`src/rtl/cpu_pkg.sv`:
```
// Shared CPU definitions: writeback control bit positions, opcode constants,
// register-file geometry and the writeback destination decode helper.
// Ports: none (package). Imported by regfile_2r1w and wb_regfile.
package cpu_pkg;

  localparam int DATA_W     = 32;
  localparam int NREG       = 32;
  localparam int REG_ADDR_W = 5;

  localparam logic [5:0] OP_RTYPE = 6'b000000;

  // Bit positions inside the 2-bit WB control field carried by MEM/WB.
  localparam int WB_REGWRITE_BIT = 1;
  localparam int WB_MEMTOREG_BIT = 0;

  // R-type instructions write rd; every other writing instruction writes rt.
  function automatic logic [REG_ADDR_W-1:0] wb_dest(input logic [5:0] opcode,
                                                    input logic [REG_ADDR_W-1:0] rt,
                                                    input logic [REG_ADDR_W-1:0] rd);
    return (opcode == OP_RTYPE) ? rd : rt;
  endfunction

endpackage

```
`src/rtl/regfile_2r1w.sv`:
```
// Architectural register storage: NREG x DATA_W, one write port, two raw
// combinational read ports, async active-low clear, register 0 hard-wired to 0.
// Ports: clk, rst_n, we/waddr/wdata (commit on rising edge), raddr_a/b -> rdata_a/b.
// Latency: write visible in the array the cycle after the edge; reads 0-cycle.
// Backpressure: none, a write is always accepted.
module regfile_2r1w
  import cpu_pkg::*;
#(
  parameter int DW   = DATA_W,
  parameter int NR   = NREG,
  parameter int AW   = REG_ADDR_W
) (
  input  logic          clk,
  input  logic          rst_n,
  input  logic          we,
  input  logic [AW-1:0] waddr,
  input  logic [DW-1:0] wdata,
  input  logic [AW-1:0] raddr_a,
  input  logic [AW-1:0] raddr_b,
  output logic [DW-1:0] rdata_a,
  output logic [DW-1:0] rdata_b
);

  logic [DW-1:0] mem [NR];

  always_ff @(posedge clk or negedge rst_n) begin
    if (!rst_n) begin
      for (int i = 0; i < NR; i++) begin
        mem[i] <= '0;
      end
    end else if (we && (waddr != '0)) begin
      mem[waddr] <= wdata;
    end
  end

  // Register 0 is never written, but force the read to zero as well so the
  // rule does not depend on the storage cell staying at its reset value.
  assign rdata_a = (raddr_a == '0) ? '0 : mem[raddr_a];
  assign rdata_b = (raddr_b == '0) ? '0 : mem[raddr_b];

endmodule

```
`src/rtl/wb_regfile.sv`:
```
// Writeback stage + register file: selects the writeback value, decodes the
// destination, commits on the rising edge and serves two bypassed read ports.
// Ports: clk_i, rst_i (async, active-low); MEM/WB inputs inst_i, WB_signal_i,
//   MEMdata_i, ALUResult_i; ID read ports rs/rt_addr_i -> rs/rt_data_o;
//   forwarding outputs wb_we_o, wb_rd_o, wb_data_o.
// Latency: reads 0-cycle with same-cycle write bypass; writes commit in 1 cycle.
// Backpressure: none; a bubble is WB_signal_i = 2'b00.
// Optional: define WB_RETIRE_CNT_EN to add retire_cnt_o, a wrapping count of
//   cycles with non-zero WB_signal_i (register-0 writes included).
module wb_regfile
  import cpu_pkg::*;
#(
  parameter int DATA_W = cpu_pkg::DATA_W,
  parameter int NREG   = cpu_pkg::NREG
) (
  input  logic                  clk_i,
  input  logic                  rst_i,
  input  logic [31:0]           inst_i,
  input  logic [1:0]            WB_signal_i,
  input  logic [DATA_W-1:0]     MEMdata_i,
  input  logic [DATA_W-1:0]     ALUResult_i,
  input  logic [REG_ADDR_W-1:0] rs_addr_i,
  input  logic [REG_ADDR_W-1:0] rt_addr_i,
  output logic [DATA_W-1:0]     rs_data_o,
  output logic [DATA_W-1:0]     rt_data_o,
  output logic                  wb_we_o,
  output logic [REG_ADDR_W-1:0] wb_rd_o,
  output logic [DATA_W-1:0]     wb_data_o
`ifdef WB_RETIRE_CNT_EN
  ,
  output logic [31:0]           retire_cnt_o
`endif
);

  logic [DATA_W-1:0] raw_rs;
  logic [DATA_W-1:0] raw_rt;

  // Source-register and shamt/funct fields are not needed at writeback.
  logic unused_inst_bits;
  assign unused_inst_bits = ^{inst_i[25:21], inst_i[10:0]};

  assign wb_data_o = WB_signal_i[WB_MEMTOREG_BIT] ? MEMdata_i : ALUResult_i;
  assign wb_rd_o   = wb_dest(inst_i[31:26], inst_i[20:16], inst_i[15:11]);

  // Gating with rst_i both blocks a commit on an edge during reset and
  // suppresses the read bypass while the array is being cleared.
  assign wb_we_o = WB_signal_i[WB_REGWRITE_BIT] && (wb_rd_o != '0) && rst_i;

  regfile_2r1w #(
    .DW (DATA_W),
    .NR (NREG),
    .AW (REG_ADDR_W)
  ) u_rf (
    .clk     (clk_i),
    .rst_n   (rst_i),
    .we      (wb_we_o),
    .waddr   (wb_rd_o),
    .wdata   (wb_data_o),
    .raddr_a (rs_addr_i),
    .raddr_b (rt_addr_i),
    .rdata_a (raw_rs),
    .rdata_b (raw_rt)
  );

  // Write-before-read: ID sees the value being committed this cycle.
  assign rs_data_o = (rs_addr_i == '0)                     ? '0        :
                     (wb_we_o && (rs_addr_i == wb_rd_o))   ? wb_data_o : raw_rs;
  assign rt_data_o = (rt_addr_i == '0)                     ? '0        :
                     (wb_we_o && (rt_addr_i == wb_rd_o))   ? wb_data_o : raw_rt;

`ifdef WB_RETIRE_CNT_EN
  always_ff @(posedge clk_i or negedge rst_i) begin
    if (!rst_i) begin
      retire_cnt_o <= '0;
    end else if (WB_signal_i != 2'b00) begin
      retire_cnt_o <= retire_cnt_o + 32'd1;
    end
  end
`endif

endmodule

```
`config.mk`:
```
export PLATFORM = asap7
export DESIGN_NAME = wb_regfile
export DESIGN_NICKNAME = d
export VERILOG_FILES = /design/src/rtl/cpu_pkg.sv /design/src/rtl/regfile_2r1w.sv /design/src/rtl/wb_regfile.sv
export SDC_FILE = /design/constraint.sdc
export NUM_CORES = 2
export LEC_CHECK = 0
export BUFFER_PORTS_ARGS = -buffer_cell BUFx4_ASAP7_75t_R
export CORE_ASPECT_RATIO = 1.5
export CORE_MARGIN = 1
export CORE_UTILIZATION = 30
export CORNER = TC
export CTS_CLUSTER_SIZE = 40
export DETAILED_ROUTE_END_ITERATION = 6
export HOLD_SLACK_MARGIN = 8.0
export PLACE_DENSITY = 0.59
export SLEW_MARGIN = 5
export SYNTH_ARGS = -nofsm -noshare
export SYNTH_HDL_FRONTEND = slang
export SYNTH_HIERARCHICAL = 1
export SYNTH_MINIMUM_KEEP_SIZE = 0
export SYNTH_SLANG_ARGS = --single-unit
```
`constraint.sdc`:
```
# times in ps, capacitances in fF
create_clock -name clk_i -period 607 [get_ports clk_i]
set_input_delay 30.35 -clock clk_i [delete_from_list [all_inputs] [get_ports clk_i]]
set_output_delay 30.35 -clock clk_i [all_outputs]
set_load 0.5 [all_outputs]
```
# == Yosys cells after proc, flatten, opt, wreduce, memory -nomap -nowiden ==
# Cells that the tools add are included.
# W data, S select, Z words.
# totals
word_cells,66
rom_bits,0
in_bits,110
ff_bits,1024
mem_bits_rw,0
mem_count,0
out_inout_bits,102
latchBits,0
# op_classes
mul,0
n_eq_ne,2
order_cmp,4
addsub,0
n_mux,15
n_bitwise,3
n_shift,0
n_div,0
reduce_logical,10
# ops
cell,count
$bwmux W1024,1
$bmux W32 S5,2
$mux W32,10
$demux W32 S5,1
$ge A6 B6 Y1 const B,3
$not A5 Y6,3
$eq A5 B5 Y1,2
$logic_not A5 Y1,2
$logic_and A1 B1 Y1,6
$logic_not A6 Y1,1
$lt A6 B1 Y1 const B,1
$mux W5,1
$reduce_bool A5 Y1,1

# == Depth between registers and ports, before layout ==
# depth
depth_word,8
depth_mapped,13
ltp_nobuf,9

# == Cells and area by module ==
# The synthesis kept the hierarchy.
# modules_own_cells
module,n_inst,area_per_inst_um2,cells_each
regfile_2r1w,1,906.803,6960
wb_regfile,1,42.996,318

# == Worst setup path before layout ==
# Ideal clock, no wire load.
# synth_path
path_type,input to register
from,input port inst_i[27]
to,register u_rf/mem[913] in the netlist's numbering
arrival_time_ps,393.8
setup_ps,8.5
t_required_ps,598.5
path_stages,12
n_path_buf,3
setup_slack_ps,204.7
cell_sequence,OR4x2 -> BUFx6f -> OR3x1 -> AND2x2 -> INVx1 -> INVx1 -> OR3x1 -> BUFx2 -> NOR2x1 -> BUFx2 -> NOR2x1 -> AO21x1
# synth_via
elab_chain_cells,8
# synth_rtl
item,line,source
"start, declared",wb_regfile.sv:18,"input logic [31:0] inst_i,"
$logic_not A6 Y1 *,cpu_pkg.sv:20,return (opcode == OP_RTYPE) ? rd : rt;
$mux W5 *,cpu_pkg.sv:20,
net wb_rd_o[1],wb_regfile.sv:27,"output logic [REG_ADDR_W-1:0] wb_rd_o,"
$not A5 Y6 (not written as such),regfile_2r1w.sv:32,mem[waddr] <= wdata;
$ge A6 B6 Y1 (not written as such) or $lt A6 B1 Y1 (tied branches),regfile_2r1w.sv:32,
$logic_and A1 B1 Y1 (not written as such),regfile_2r1w.sv:32,
$mux W32 (not written as such),regfile_2r1w.sv:32,
$demux W32 S5,regfile_2r1w.sv:32,
$bwmux W1024,regfile_2r1w.sv:32,
"end signal, assigned by index",regfile_2r1w.sv:32,
"end, declared",regfile_2r1w.sv:24,logic [DW-1:0] mem [NR];
# The timed path passes the listed nets; every way through them passes the cells marked *.
# A chain may end at the register's enable or synchronous reset.

# == Final worst setup path ==
# layout_path
from,input port rs_addr_i[0]
to,output port rs_data_o[30]
# layout_via
elab_chain_cells,6
# layout_rtl
item,line,source
"start, declared",wb_regfile.sv:22,"input logic [REG_ADDR_W-1:0] rs_addr_i,"
$not A5 Y6 (not written as such),regfile_2r1w.sv:38,assign rdata_a = (raddr_a == '0) ? '0 : mem[raddr_a];
$bmux W32 S5,regfile_2r1w.sv:38,
$mux W32 (not written as such) (2 in a row),regfile_2r1w.sv:38,
net raw_rs[30],wb_regfile.sv:35,logic [DATA_W-1:0] raw_rs;
$mux W32,wb_regfile.sv:67,(wb_we_o && (rs_addr_i == wb_rd_o)) ? wb_data_o : raw_rs;
$mux W32,wb_regfile.sv:66,assign rs_data_o = (rs_addr_i == '0) ? '0 :
"end, declared",wb_regfile.sv:24,"output logic [DATA_W-1:0] rs_data_o,"
# The timed path passes the listed nets, and every way through them passes these cells. The select of a mux whose other input is x is not followed.

==> impl_metrics.toml <==
[floorplan]
pin_count = 212
start_util_pct = 30.17
num_rows = 254
core-area_um2 = 3148
dieArea_um2 = 3400
die_x_um = 47.94
die_h_um = 70.91

[job]
max-cap-violations = 0

[power]
p_comb_share_pct = 30.8
swShare_pct = 31.78
ir_worst_vdd_v = 0.003171
finalPower_mw = 6.570
clock_power_share_pct = 26.1
p_seq_share_pct = 43.2
p_int_mw = 4.482
powerDensity_nw_per_um2 = 6361
p_sw_mw = 2.088
p_leak_nw = 698.6

[clock_network]
cts_buffers = 53
clk_latency_ps = 98
cts_setup_buffers = 0
clkTransAtPathRegs_ps = 16
cts.sink_count = 992
clock_tree.buffer_depth = 3
hold_buffers = 8
cts_root_buffer = "BUFx16f"
htreeDepth = 2
cts_tree = "built"

[logic_synthesis]
yosys_warnings = 33
yosysUniqueCellTypes = 38
avgSynthCellArea_um2 = 0.1305
synth_area_um2 = 949.8
synth_cells = 7278
ys_async_sr_fraction_pct = 100.0
ys.flop_type = "DFFASRHQNx1"
synth-seq-cells = 992
ys_seq_area_share_pct = 39.59

[placed_design]
gp_congestion = 0.5875
io_buffers = 195
hpwlAfterDp_mm = 20.30

[timing]
period_minus_slack_ps = 533.2
setup-tns-final_ps = 0
setup_viol = 0
clock-skew-final_ps = 0
report.final.hold_viol_count = 0
slew_headroom_pct = -0.2149
fin_crit_sh_pct = 87.84
worstMarginPinSlew_ps = 320.7
finalMaxSlewViolations = 4
clock.fmax_mhz = 1875
rsz0062_at_grt = "false"

[final_layout]
layout_commonest_cell = "AO21x1"
antenna_cells = 0
largestRegisters = "u_rf/mem (992)"
register_area_um2 = 376.0
layout.cells.most_common_list = "AO21x1 (1208), NOR2x1 (1046), DFFASRHQNx1 (992), TIEHIx1 (992), OA211x2 (874)"
regMostFlops = "u_rf/mem"
largest_reg_flops = 992
multi_input_area_um2 = 490.8
area_delta_synth_final_pct = 8.751
final_nets = 8151
fillers = 14260
drive_above_1_share_pct = 23.96

[setup_path]
cp_max_fo = 87
r2r_cells = 2
crit_cells = 11
crit_family = "compound AO/OA/AOI/OAI gates"
crit_top_cell = "OA211x2"
cp-end-kind = "output port"
path_cells = "BUFx12 -> BUFx10 -> BUFx24 -> OA211x2 -> OA21x2 -> OR4x1 -> OA211x2 -> OR2x2 -> AO31x2 -> OA211x2 -> BUFx4"
worstSetupPathType = "input pin to output port"
crit-reg2reg-capture = "u_rf/mem[576]"
critical_path_arrival_ps = 503
critPathBufInv = 4
start_kind = "input pin"
required_ps = 577
r2r_start = "u_rf/mem[576]"
cpMaxStageDelayCell = "OA211x2"
rrSetupSlack_ps = 477
cpPeakStageDelay_ps = 72

[detailed_routing]
wire_per_inst_um = 3.678
wl_mm = 32.06
drt_first_pass_iters = 6
viasPerCell = 8.651
drc_errors = 0
dr_total_vias = 75390
drt_iter0_drc = 2370
ant_nets = 0

[status]
status = "finished, violations left"
violations = "slew limit"

[min_path]
hp-class = "input pin to asynchronous set/reset pin"

[global_routing]
track_usage_pct = 10.81
overflow = 0
grt_max_degree = 132
grt_pass1_wl_mm = 43.99
grt_pass1_vias = 63560
==> area by class of cell <==
class                           count  area share (%)
Multi-Input combinational cell   5005           47.51
Sequential cell                   992           36.41
Timing Repair Buffer              465           5.062
Tie cell                          992           4.201
Clock buffer                       83           2.640
Inverter                          532           2.275
Tap cell                          636           1.795
Clock inverter                     10          0.1073
==> cell families (layout without fill, tap and decap cells) <==
| group | Yosys count | after routing | synth area share [%] |
|---|---|---|---|
| compound gates | 2487 | 2487 | 28.18 |
| xor+xnor | 3 | 3 | 0.05219 |
| buf+inv | 1280 | 1090 | 8.731 |
| flops | 992 | 992 | 39.59 |
| other cells | 1 | 992 | 0.004605 |
| simple gates | 2515 | 2515 | 23.44 |
==> metrics by stage <==
step	hold slack, ps	cells	cell area, um^2	worst slack (ps)	utilization, %
2_1_floorplan	9.187	8269	993.1	204.7	-
3_3_place_gp	53.65	8611	1003	94.10	31.85
3_5_place_dp	55.69	8611	1003	90.83	31.85
4_1_cts	15.65	8712	1032	90.42	32.77
5_1_grt	19.94	8715	1033	75.17	32.81
6_report	24.41	8715	1033	73.80	32.81
==> power by group through the flow <==
stage	clock network, mW	logic (mW)	registers (mW)
finish	1.71	2.02	2.84
global route	1.77	2.11	2.86
CTS	1.71	2.00	2.83
detailed placement	0	1.99	2.87
global placement	0	1.97	2.87
floorplan	0	1.69	2.83
==> how the worst max path moves through the flow <==
| stage | startpoint | endpoint | slack (ps) |
|---|---|---|---|
| 6_report | rs_addr_i[0] | rs_data_o[30] | 74 |
| 5_1_grt | rs_addr_i[1] | rs_data_o[24] | 75 |
| 4_1_cts | rs_addr_i[1] | rs_data_o[25] | 90 |
| 3_5_place_dp | rs_addr_i[1] | rs_data_o[25] | 91 |
| 3_3_place_gp | rs_addr_i[1] | rs_data_o[25] | 94 |
| 2_1_floorplan | inst_i[27] | u_rf/mem[913] | 205 |
==> cell usage after synthesis (24+ instances only) <==
| cell | n | area (um^2) |
|---|---|---|
| AOI221x1 | 55 | 11.23 |
| NOR2x1 | 1046 | 91.50 |
| OA211x2 | 874 | 101.9 |
| DFFASRHQNx1 | 992 | 376.0 |
| OA21x2 | 151 | 15.41 |
| INVx1 | 532 | 23.27 |
| BUFx6f | 24 | 3.499 |
| BUFx2 | 656 | 47.82 |
| AND3x1 | 67 | 5.861 |
| AO31x2 | 64 | 14.93 |
| AO21x1 | 1208 | 105.7 |
| OR2x2 | 33 | 2.887 |
| OR3x1 | 235 | 20.56 |
| OR4x1 | 82 | 8.369 |
| NAND2x1 | 803 | 70.25 |
| AO32x1 | 32 | 3.732 |
| AND2x2 | 221 | 19.33 |
| AO221x1 | 73 | 10.64 |
| BUFx3 | 46 | 4.024 |
==> worst register-to-register path, stage delays in order, from the launching register on <==
cell	delay, ps
DFFASRHQNx1	75
NOR2x1	18
AO21x1	21
==> layer usage <==
metal	track usage [%]	routed length, um
M7	0.01127	0
M6	0.01621	10
M5	1.952	837
M4	3.530	4145
M3	23.68	16500
M2	23.23	10570
Power figures use the tool's default switching activity.
